## src/rtl/instruction_fetch_unit.sv

```systemverilog
`default_nettype none
// ============================================================================
// Module      : instruction_fetch_unit
// Description : Front end of the 32-bit MIPS pipeline. Owns the PC and fetches
//               one instruction per request, with at most one request in
//               flight. Delivers {instruction, PC+4} to decode over a
//               valid/ready handshake. A redirect from the jump/branch logic
//               reloads the PC and squashes any fetch that is stale.
// Ports       : clk, reset                   - clock, sync active-high reset
//               redirectValid, redirectPC    - next-PC override
//               imemReq/imemAddr/imemReady   - fetch request channel
//               imemRspValid/imemRspData     - fetch response channel
//               outValid/outInstruction/
//               outPC4/outReady              - decode handshake
// Revision    : 1.0 - initial release
// ============================================================================
module instruction_fetch_unit #(
    parameter logic [31:0] RESET_PC = 32'h0000_0000
) (
    input  logic        clk,
    input  logic        reset,
    input  logic        redirectValid,
    input  logic [31:0] redirectPC,
    output logic        imemReq,
    output logic [31:0] imemAddr,
    input  logic        imemReady,
    input  logic        imemRspValid,
    input  logic [31:0] imemRspData,
    output logic        outValid,
    output logic [31:0] outInstruction,
    output logic [31:0] outPC4,
    input  logic        outReady
);

    localparam logic [1:0] c_FETCH = 2'd0;
    localparam logic [1:0] c_WAIT  = 2'd1;
    localparam logic [1:0] c_FULL  = 2'd2;

    logic [1:0]  state_q, state_d;
    logic [31:0] pc_q, pc_d;
    logic        kill_q, kill_d;
    logic        out_valid_q, out_valid_d;
    logic [31:0] out_instr_q, out_instr_d;
    logic [31:0] out_pc4_q, out_pc4_d;

    logic [31:0] w_pc_plus4;
    logic [31:0] w_redirect_aligned;

    assign w_pc_plus4         = pc_q + 32'd4;
    assign w_redirect_aligned = redirectPC & ~32'h0000_0003;

    // State and datapath registers
    always_ff @(posedge clk) begin
        if (reset) begin
            state_q     <= c_FETCH;
            pc_q        <= RESET_PC;
            kill_q      <= 1'b0;
            out_valid_q <= 1'b0;
            out_instr_q <= 32'h0;
            out_pc4_q   <= 32'h0;
        end else begin
            state_q     <= state_d;
            pc_q        <= pc_d;
            kill_q      <= kill_d;
            out_valid_q <= out_valid_d;
            out_instr_q <= out_instr_d;
            out_pc4_q   <= out_pc4_d;
        end
    end

    // Next-state logic. A redirect always wins over the response, the decode
    // handshake and the sequential PC increment.
    always_comb begin
        state_d     = state_q;
        pc_d        = pc_q;
        kill_d      = kill_q;
        out_valid_d = out_valid_q;
        out_instr_d = out_instr_q;
        out_pc4_d   = out_pc4_q;

        if (redirectValid) begin
            pc_d        = w_redirect_aligned;
            out_valid_d = 1'b0;
        end

        case (state_q)
            c_FETCH: begin
                // The request is accepted even when a redirect arrives in the
                // same cycle; its response must then be discarded.
                if (imemReady) begin
                    state_d = c_WAIT;
                    if (redirectValid) begin
                        kill_d = 1'b1;
                    end
                end
            end
            c_WAIT: begin
                if (redirectValid) begin
                    if (imemRspValid) begin
                        kill_d  = 1'b0;
                        state_d = c_FETCH;
                    end else begin
                        kill_d = 1'b1;
                    end
                end else if (imemRspValid) begin
                    if (kill_q) begin
                        kill_d  = 1'b0;
                        state_d = c_FETCH;
                    end else begin
                        out_instr_d = imemRspData;
                        out_pc4_d   = w_pc_plus4;
                        pc_d        = w_pc_plus4;
                        out_valid_d = 1'b1;
                        state_d     = c_FULL;
                    end
                end
            end
            c_FULL: begin
                if (redirectValid || outReady) begin
                    out_valid_d = 1'b0;
                    state_d     = c_FETCH;
                end
            end
            default: begin
                state_d = c_FETCH;
            end
        endcase
    end

    // Output logic
    always_comb begin
        imemReq        = (state_q == c_FETCH) && !reset;
        imemAddr       = pc_q;
        outValid       = out_valid_q;
        outInstruction = out_instr_q;
        outPC4         = out_pc4_q;
    end

endmodule
`default_nettype wire

```

## config.mk

```make
export PLATFORM = asap7
export DESIGN_NAME = instruction_fetch_unit
export DESIGN_NICKNAME = d
export VERILOG_FILES = /design/src/rtl/instruction_fetch_unit.sv
export SDC_FILE = /design/constraint.sdc
export NUM_CORES = 1
export LEC_CHECK = 0
export ABC_AREA = 1
export BUFFER_PORTS_ARGS = -buffer_cell BUFx2_ASAP7_75t_R
export CORE_MARGIN = 2
export CORE_UTILIZATION = 25
export CORNER = TC
export DETAILED_ROUTE_END_ITERATION = 7
export PLACE_DENSITY = 0.57
export SYNTH_ARGS = -nofsm -noshare
export SYNTH_HDL_FRONTEND = slang
export SYNTH_SLANG_ARGS = --single-unit
```

## constraint.sdc

```tcl
# times in ps, capacitances in fF
create_clock -name clk -period 250 [get_ports clk]
set_input_delay 12.5 -clock clk [delete_from_list [all_inputs] [get_ports clk]]
set_output_delay 12.5 -clock clk [all_outputs]
set_load 10 [all_outputs]
```

---- Yosys cells after proc, flatten, opt, wreduce, memory -nomap -nowiden ----
Index checks and enable logic that the tools add are counted.
operators by class
  add/subtract/negate cells ............... 1
  eq/ne operators ......................... 7
  multiplexer cells ....................... 24
  reductions and logical operators ........ 8
  bitwise logic cells ..................... 2
operators by type and width
  cell                                            count
  2-to-1 mux 32 bit                               5
  adder 32 x 3 -> 32 bit (second input constant)  1
  2-to-1 mux 2 bit                                6
  2-to-1 mux 1 bit                                10
  inequality test 2 bit (second input constant)   4
  AND reduction 4 bit                             2
  case mux 2 bit (3 select lines)                 1
  case mux 1 bit (2 select lines)                 2
  inequality test 3 bit (second input constant)   1
  AND reduction 3 bit                             1
  == test 2 x 1 -> 1 bit (second input constant)  1
  == test 2 bit (second input constant)           1
  logical NOT 2 bit                               1
  NOT 1 bit                                       2
  nonzero test 2 bit                              1
  logical AND 1 bit                               1
  logical NOT 1 bit                               1
  logical OR 1 bit                                1
storage, ports and cells
  output and inout port bits .............. 98
  bits of input ports ..................... 70
  word-level logic and storage cells ...... 48
  flip-flop bits (word level) ............. 100

---- Longest topological paths before layout ----
Gate-level depths: netlist of the first run.
  depth in word-level cells ............... 5
  mapped depth ............................ 9
  gate-level depth less buffers ........... 8

---- Worst setup path after synthesis of the first run ----
No wires, ideal clock.
  path type ............................... flip-flop to flip-flop
  start ................................... register pc_q[4] (netlist: imemAddr[4])
  end ..................................... register pc_q[31] (netlist: imemAddr[31])
  clock period less this slack ............ 263.1 ps
  data arrival time ....................... 241.6 ps
  path slack .............................. -13.1 ps
  buffers on the path ..................... 0
  required time ........................... 228.5 ps
  library setup time ...................... 21.5 ps
  cell stages (with the launch flop) ...... 9
  path through ............................ DFFHQNx1 -> INVx3 -> NAND3x1 -> NOR2x2 -> NAND2x2 -> NOR2x1 -> AOI21x1 -> NAND2x1 -> AOI21x1
on the way
  cells in the longest elaborated chain, start to end .. 5
ends and longest elaborated chain
  item                      line  text
  start: declaration        40    logic [31:0] pc_q, pc_d;
  start signal: assignment  63    pc_q <= pc_d;
  adder 32 x 3 -> 32 bit    49    assign w_pc_plus4 = pc_q + 32'd4;
  2-to-1 mux 32 bit         106   if (kill_q) begin
  2-to-1 mux 32 bit         105   end else if (imemRspValid) begin
  2-to-1 mux 32 bit         98    if (redirectValid) begin
  2-to-1 mux 32 bit         86    case (state_q)
No other way between the ends.
A chain may end at the register's enable or synchronous reset.

---- Final worst setup path of the first run ----
  start ................................... register pc_q[7] (netlist: imemAddr[7])
  end ..................................... register pc_q[14] (netlist: imemAddr[14])
Same word-level chain as after synthesis.

==> results.md, run 1 <==
- IO Pins: 168
- M2 wire length: 960 um
- Die height: 21.6 um
- M2 Track Usage GR: 0.136
- Post-DRT Antenna Nets: 0
- Startpoint types: register
- Gr busiest metal: M2
- Syn nets: 708
- Initial DRC Count: 67
- Fin Clk Skew: 7.12 ps
- Worst vdd ir: 3.22 mV
- Commonest register cell after synthesis: DFFHQNx1
- Worst Hold Slack: 2.45 ps
- H-Tree Depth: 3
- Final worst slack: -8.63 ps
- Final Cycle Share: 1.03
- Die area: 467 um^2
- DRC viols: 0
- Post-synthesis compound-gate area fraction: 0.327
- Area of the multi-input gates: 40.8 um^2
- Final setup fails: 15
- Async S/R FF share, synth: 0
- Crit. End Element: register
- Total track usage: 0.0608
- Flops & latches, synth: 100
- Initial DRT Pass Iterations: 2
- Most common cell after layout, fill and taps aside: BUFx2
- Max Cap Viol: 0
- Worst skew pair latency: 70 ps
- Pin count of the biggest net entering global routing: 57
- Worst Path Required: 303 ps
- Adder-Cell Fraction of Synth Area: 0
- M4 WL: 267 um
- Number of antenna diodes: 0
- Xor and xnor fraction of the mapped netlist area: 0.00865
- Rows: 64
- Status: complete, but fails checks
- Clk pin slew, worst setup/hold paths: 35 ps
- Max Buffers Root-to-Sink: 2
- # port buffers: 165
- Leakage: 113 nW
- Mean Syn Cell Area: 0.121 um^2
- Largest cells by area after synthesis: DFFHQNx1 38%, OA21x2 12%, AOI21x1 9.6%
- Area leader, netlist: DFFHQNx1
- Final #Nets: 1099
- Largest family of logic cells by synthesized area: compound AO/OA/AOI/OAI gates
- Min Tclk post-route: 259 ps
- Synth top area share: 0.376
- Slew Viols, Final: 0
- Post-synthesis sequential area ratio: 0.376
- First-pass GRT wire length: 3580 um
- Fillers: 1494
- Initial Util: 0.256
- Final GP Congestion: 0.538
- Vias in the first global route: 6605
- Clock sinks: 100
- Library cells used by synthesis: 29
- FF-to-FF path depth: 8
- Share of layout cells above drive strength 1: 0.555
- M3 wire length: 1070 um
- Global routing usage on M4: 0.0273
- Setup CP Type: register to register
- Yosys warning count: 1
- Most frequent cells in the layout: 347 x BUFx2, 108 x INVx1, 100 x DFFHQNx1
- Max-slew headroom: 0.504
- Total power: 0.00113 W
- CTS root buf: BUFx4
- Dpl hpwl: 1710 um
- Crit path max fanout: 4
- Hold depth: 5
- Die X-Extent: 21.6 um
- WL/cell: 2.04 um
- Fin. Hold Viols: 0
- GR Overflow Total: 0
- GR Util M3: 0.120
- Post-Syn Instances: 638
- Worst EP arrival: 312 ps
- Drt total wl: 2370 um
- Area grow syn2layout: 47.3%
- Max frequency: 3870 MHz
- Register area: 29.2 um^2
- Vias/cell: 6.00
- RSZ-0062 raised after global routing: yes
- Simple-Gate Fraction of Synth Area: 0.182
- Actual slew at the worst max-slew pin: 159 ps
- Worst Hold Class: primary input to register
- Failing checks: setup timing
- CTS tree: done
- CTS buffer count: 9
- Routed vias: 6976
- Mapped Area: 77.5 um^2
- Core area: 303 um^2
- Pwr/cell area: 9860 mW/mm^2
## logic make-up after synthesis
| logic type | after synthesis |
|---|---|
| compound gates | 235 |
| buf+inv | 156 |
| simple gates | 143 |
| flops | 100 |
| xor+xnor | 4 |
## power breakdown
part / switching (W) / total [W] / internal [W]
logic: 0.000172 / 0.000297 / 0.000125
clock network: 0.000186 / 0.000322 / 0.000136
registers: 0.0000122 / 0.000506 / 0.000494
total: 0.000370 / 0.00113 / 0.000755
## final timing paths
kind	to	slack (ps)	start
hold / removal	state_q[0]$_SDFFE_PP0P_	2	imemRspValid
hold reg to reg	imemAddr[1]$_SDFFE_PP0P_	62	imemAddr[1]$_SDFFE_PP0P_
setup reg to reg	imemAddr[14]$_SDFF_PP0_	-9	imemAddr[7]$_SDFF_PP0_
setup / recovery	imemAddr[14]$_SDFF_PP0_	-9	imemAddr[7]$_SDFF_PP0_
## synth_stat cells, types with 9 or more instances
| cell type | count |
|---|---|
| NAND2x1 | 41 |
| DFFHQNx1 | 100 |
| AOI22x1 | 22 |
| NOR2x2 | 9 |
| OA21x2 | 88 |
| OAI21x1 | 10 |
| BUFx2 | 34 |
| AND2x2 | 11 |
| AO21x1 | 49 |
| OR3x1 | 10 |
| NOR2x1 | 50 |
| AOI21x1 | 64 |
| INVx1 | 112 |
## stage by stage
step           setup TNS [ps]  std cells  setup WS (ps)   util  cell area, um^2
2_1_floorplan           -47.8        638          -5.19      -             78.0
3_3_place_gp             -223        947          -7.58  0.317             96.1
3_5_place_dp             -366        947          -11.2  0.317             96.1
4_1_cts                 -52.1       1155          -7.39  0.372              113
5_1_grt                  -344       1162          -17.3  0.376              114
6_report                -61.8       1162          -8.63  0.376              114
## area by class of cell
| cell class | count | share of cell area |
|---|---|---|
| multi-input cells | 382 | 0.357 |
| well taps | 128 | 0.0327 |
| inverters | 117 | 0.0470 |
| flip-flops and latches | 100 | 0.255 |
| repair buffers | 419 | 0.287 |
| clock buffers | 11 | 0.0137 |
| clock inverters | 5 | 0.00677 |
## critical path, stage by stage, from the launching register on
cell and delay (ps):
DFFHQNx1 66, BUFx3 25, NOR2x1 14, NAND2x2 19, NOR2x2 23, NAND2x2 22, NOR2x1 16, OR3x1 39
AOI21x1 16
## registers in the layout, summed over array words and instances, names as in the netlist
name,count
outValid,1
outPC4,32
outInstruction,32
imemAddr,32
kill_q,1
state_q,2
## timing repair
action	4_1_cts	5_1_grt
gates cloned	0	1
setup buffers	6	6
hold buffers	186	0
gates resized for setup	5	23
endpoints found under the setup margin	76	81
pin swaps	16	20
hold endpoints to repair	69	0
## metal layers
metal / part of all wire / up-vias
M7: 0 / -
M6: 0 / 0
M5: 0.030 / 0
M4: 0.11 / 74
M3: 0.45 / 389
M2: 0.40 / 3692
M1: - / 2821
Power figures use the tool's default switching activity.
==> run 2, diff against run 1 <==
- BUFFER_PORTS_ARGS: -buffer_cell BUFx2_ASAP7_75t_R -> -buffer_cell BUFx4_ASAP7_75t_R
==> run 2 against run 1 <==
Against the previous run:
- the run still ends with setup timing unresolved
- flip-flop and latch count unchanged
- non-clock buffer count down 35
- clock skew down 0.92 ps
- maximum frequency up 2.9%
- cell count down 2.9%
- critical path type unchanged
==> results.md, run 2 (synthesized netlist as in run 1, its figures left out) <==
- Final setup fails: 4
- CTS buffer count: 9
- Register share of total power: 0.432
- Internal reg-to-reg setup slack: -1 ps
- Area grow syn2layout: 50.3%
- Initial Util: 0.256
- Crit Reg-Reg Endpoint: outPC4[22]$_SDFFE_PP0P_
- Initial DRC Count: 71
- Rows: 64
- Worst Hold Class: primary input to register
- Vias in the first global route: 6191
- CTS tree: done
- Net Sw Frac: 0.308
- Worst Path Required: 312 ps
- Die area: 467 um^2
- Setup CP Type: register to register
- Clk pwr share: 0.304
- Post-DRT Antenna Nets: 0
- Pwr/cell area: 10000 mW/mm^2
- Crit. End Element: register
- Clock sinks: 100
- Drt total wl: 2360 um
- WL/cell: 2.09 um
- Total track usage: 0.0590
- RSZ-0062 raised after global routing: yes
- Leakage: 123 nW
- Worst skew pair latency: 69 ps
- Startpoint types: register
- M2 wire length: 943 um
- Worst vdd ir: 3.82 mV
- Routed vias: 6682
- FF-to-FF path depth: 8
- Fin Clk Skew: 6.19 ps
- Slew Viols, Final: 0
- Fillers: 1478
- H-Tree Depth: 3
- HP Start: reset
- Final worst slack: -1.42 ps
- Final Cycle Share: 1.01
- IO Pins: 168
- Initial DRT Pass Iterations: 4
- Dpl hpwl: 1700 um
- Pin count of the biggest net entering global routing: 57
- Vias/cell: 5.92
- M4 WL: 272 um
- Die X-Extent: 21.6 um
- Sw power: 0.000360 W
- Crit path max fanout: 4
- Die height: 21.6 um
- Share of layout cells above drive strength 1: 0.539
- CTS root buf: BUFx4
- Hold depth: 3
- Number of antenna diodes: 0
- Max Buffers Root-to-Sink: 2
- RR Startpoint: imemAddr[2]$_SDFF_PP0_
- Max-slew headroom: 0.468
- Fin. Hold Viols: 0
- Post-Place Worst Slack: -1.72 ps
- # port buffers: 165
- Hold worst-path end: imemAddr[1]$_SDFFE_PP0P_
- Total power: 0.00117 W
- Max frequency: 3980 MHz
- Worst EP arrival: 313 ps
- Max Cap Viol: 0
- M3 wire length: 1070 um
- Min Tclk post-route: 251 ps
- Final Util: 0.384
- Most common cell after layout, fill and taps aside: BUFx4
- First-pass GRT wire length: 3450 um
- Non-Filler Instances: 1128
- Clk pin slew, worst setup/hold paths: 34 ps
- Failing checks: setup timing
- Actual slew at the worst max-slew pin: 170 ps
- Most frequent cells in the layout: 173 x BUFx4, 150 x BUFx2, 109 x INVx1
- Core area: 303 um^2
- GR Overflow Total: 0
- DRC viols: 0
- Final GP Congestion: 0.544
- Dpl cells: 948
- Final #Nets: 1065
- Logic pwr share: 0.264
- Pint: 0.000810 W
- Status: complete, but fails checks
==> run 2: changes by cell type in the layout (fill, tap and decap cells not counted), moves of 3 or more <==
cell,change
BUFx3,+3
BUFx4,+164
BUFx4f,+3
BUFx2,-197
INVx5,-3
BUFx6f,-9
==> run 2: timing repair <==
action	CTS	global route
hold buffers	133	17
setup endpoints to repair	48	79
hold endpoints to repair	66	17
pin swaps	9	20
setup buffers	3	9
cloned	0	2
gates resized for setup	4	21
==> run 2: critical path, cell delays in order, from the launching register on <==
cell and delay, ps:
DFFHQNx1 67, NOR2x2 28, NAND2x2 24, NOR2x2 22, NAND2x2 25, NOR2x2 17
AO21x1 26, NAND2x1 19, AOI21x1 12
==> run 2: cell type report <==
| class | instances | area [um^2] | area share |
|---|---|---|---|
| multi-input cells | 382 | 40.8 | 0.350 |
| repair buffers | 384 | 34.9 | 0.300 |
| flip-flops and latches | 100 | 29.2 | 0.250 |
| inverters | 117 | 5.35 | 0.0459 |
| well taps | 128 | 3.73 | 0.0320 |
| clock buffers | 13 | 2.11 | 0.0181 |
| clock inverters | 3 | 0.335 | 0.00288 |
| repair inverters | 1 | 0.0875 | 0.000751 |
==> run 2: worst max-delay path by stage <==
stage	start	end	slack, ps	cells past startpoint
final	imemAddr[2]$_SDFF_PP0_	outPC4[22]$_SDFFE_PP0P_	-1	8
after global routing	imemAddr[10]$_SDFF_PP0_	outPC4[22]$_SDFFE_PP0P_	-11	8
after CTS	imemAddr[3]$_SDFF_PP0_	outPC4[31]$_SDFFE_PP0P_	-4	8
after detailed placement	state_q[0]$_SDFFE_PP0P_	outInstruction[24]$_SDFFE_PP0P_	-2	7
after global placement	state_q[0]$_SDFFE_PP0P_	outInstruction[22]$_SDFFE_PP0P_	-0.8	7
after floorplan	imemAddr[2]$_SDFF_PP0_	imemAddr[25]$_SDFF_PP0_	-5	7
==> run 2: metal layers <==
metal | GRT usage | share of wire
M3 | 0.114 | 0.45
M4 | 0.0300 | 0.12
M7 | 0 | 0
M5 | 0.0127 | 0.030
M2 | 0.131 | 0.40
M6 | 0 | 0
==> run 2: power groups by stage <==
stage,logic [W],clock network [W],registers (W)
3_5_place_dp,0.000265,0,0.000527
2_1_floorplan,0.000177,0,0.000528
6_report,0.000309,0.000356,0.000506
4_1_cts,0.000301,0.000363,0.000506
3_3_place_gp,0.000265,0,0.000527
5_1_grt,0.000322,0.000374,0.000507
==> run 2: per-stage QoR <==
| stage | setup TNS (ps) | area (um^2) | hold slack [ps] |
|---|---|---|---|
| after CTS | -55.0 | 113 | 0.0273 |
| after detailed placement | -17.0 | 101 | 46.6 |
| after global routing | -178 | 116 | 0.105 |
| after floorplan | -47.8 | 78.0 | 20.6 |
| after global placement | -5.17 | 101 | 46.0 |
| final | -3.23 | 116 | 2.68 |
==> run 3, diff against run 2 <==
- CTS_BUF_LIST: unset -> BUFx16f_ASAP7_75t_R
- GPL_TIMING_DRIVEN: unset -> 0
==> run 3 against run 2 <==
Against the previous run:
- the flow still finishes with violations (setup timing)
- non-clock buffer count fell by 80
- maximum frequency down 1.4%
- wire length is 2.0% higher
- critical path type unchanged
- highest routed layer unchanged
==> results.md, run 3 (synthesized netlist as in run 1, its figures left out) <==
- Core area: 303 um^2
- Final Cycle Share: 1.02
- # port buffers: 163
- Area grow syn2layout: 44.4%
- Pin count of the biggest net entering global routing: 17
- Final setup fails: 20
- Crit-path slowest cell: DFFHQNx1
- Post-Place Worst Slack: -31.2 ps
- Max Cap Viol: 0
- Worst Hold Class: primary input to register
- Max Buffers Root-to-Sink: 2
- Hold worst-path end: imemAddr[6]$_SDFF_PP0_
- Total power: 0.00131 W
- Clock sinks: 100
- RSZ-0062 raised after global routing: yes
- Failing checks: setup timing
- Worst skew pair latency: 51 ps
- Worst EP arrival: 295 ps
- Slew Viols, Final: 0
- Total track usage: 0.0615
- Post-DRT Antenna Nets: 0
- Worst Setup SP: imemAddr[2]$_SDFF_PP0_
- Hold depth: 4
- Routed vias: 6530
- Max frequency: 3920 MHz
- Crit Reg-Reg Endpoint: imemAddr[17]$_SDFF_PP0_
- Gr busiest metal: M2
- Most frequent cells in the layout: 163 x BUFx4, 111 x INVx1, 98 x DFFHQNx1
- Most common cell after layout, fill and taps aside: BUFx4
- GR Util M3: 0.115
- Min Tclk post-route: 255 ps
- RR Startpoint: imemAddr[2]$_SDFF_PP0_
- Dpl hpwl: 1860 um
- Dpl cells: 929
- Setup CP Type: register to register
- Startpoint types: register
- Rows: 64
- Status: complete, but fails checks
- HP Start: redirectPC[6]
- Die X-Extent: 21.6 um
- Die area: 467 um^2
- Drt total wl: 2410 um
- CTS root buf: BUFx16f
- Vias/cell: 6.24
- Final worst slack: -4.87 ps
- GR Overflow Total: 0
- H-Tree Depth: 3
- Fin. Hold Viols: 0
- Number of antenna diodes: 0
- WL/cell: 2.30 um
- Die height: 21.6 um
- CTS tree: done
- Worst Path Required: 290 ps
- Share of layout cells above drive strength 1: 0.501
- DRC viols: 0
- Fin Clk Skew: 5.71 ps
- Worst vdd ir: 5.09 mV
- Initial DRT Pass Iterations: 4
- Area of the multi-input gates: 40.8 um^2
- Internal reg-to-reg setup slack: -5 ps
- Initial DRC Count: 93
- Leakage: 120 nW
- Crit. End Element: register
- Final #Nets: 984
- Max incr delay on CP: 63 ps
- Non-Filler Instances: 1047
- Global routing usage on M4: 0.0295
- Register area: 29.2 um^2
- Initial Util: 0.256
- CTS buffer count: 9
- Fillers: 1525
- Max-slew headroom: 0.771
- IO Pins: 168
- M2 Track Usage GR: 0.140
- Final GP Congestion: 0.544
- FF-to-FF path depth: 8
- Pwr/cell area: 11700 mW/mm^2
- CP cell instances: NOR2x2 -> NAND2x2 -> NOR2x2 -> NAND2x2 -> BUFx3 -> XOR2x2 -> OAI21x1 -> AOI21x1
- Crit path max fanout: 4
- First-pass GRT wire length: 3510 um
- Vias in the first global route: 5997
- Actual slew at the worst max-slew pin: 73.4 ps
- Clk pin slew, worst setup/hold paths: 16 ps
==> run 3: area by class of cell <==
cell class                      instances  area share
Sequential cell                       100       0.261
Clock inverter                          5     0.00495
Buffer                                 39      0.0339
Tap cell                              128      0.0334
Clock buffer                           11      0.0315
Inverter                              117      0.0473
Multi-Input combinational cell        382       0.365
Timing Repair Buffer                  265       0.223
==> run 3: what timing repair did <==
item,CTS,global route
endpoints found under the hold margin,55,0
pin swaps,26,33
gates resized for setup,22,13
setup buffers,34,12
endpoints found under the setup margin,93,75
gates cloned,1,0
hold buffers,55,0
==> run 3: worst max path at each step <==
stage | to | slack, ps
after floorplan | imemAddr[25]$_SDFF_PP0_ | -5
after global placement | outPC4[22]$_SDFFE_PP0P_ | -30
after detailed placement | outPC4[22]$_SDFFE_PP0P_ | -31
after CTS | outPC4[27]$_SDFFE_PP0P_ | -11
after global routing | imemAddr[22]$_SDFF_PP0_ | -13
final | imemAddr[17]$_SDFF_PP0_ | -5
==> run 3: critical path: cells and delay by family, from the launching register on <==
| kind | cells | cell delay (ps) |
|---|---|---|
| XOR/XNOR | 1 | 28 |
| flip-flops | 1 | 63 |
| AO/OA/AOI/OAI | 2 | 28 |
| buffers and inverters | 1 | 23 |
| AND/OR/NAND/NOR | 4 | 99 |
==> run 3: layer usage <==
| metal | vias up | wire length, um |
|---|---|---|
| M1 | 2591 | - |
| M7 | - | 0 |
| M5 | 0 | 87 |
| M3 | 336 | 1060 |
| M4 | 72 | 257 |
| M2 | 3531 | 1010 |
| M6 | 0 | 0 |
==> run 3: stage by stage <==
step           setup TNS (ps)  hold slack (ps)  cell area, um^2  utilization
2_1_floorplan           -47.8             20.6             78.0            -
3_3_place_gp            -2140             46.0             98.4        0.324
3_5_place_dp            -2187             46.7             98.4        0.324
4_1_cts                 -99.8             5.41              110        0.364
5_1_grt                  -290             8.55              112        0.369
6_report                -52.2             8.30              112        0.369
==> run 3: power by group <==
group,internal (W),leakage (nW),switching (W)
combinational,0.000121,91.5,0.000164
sequential,0.000502,22.3,0.0000131
clock,0.000309,5.97,0.000202
total,0.000931,120,0.000380
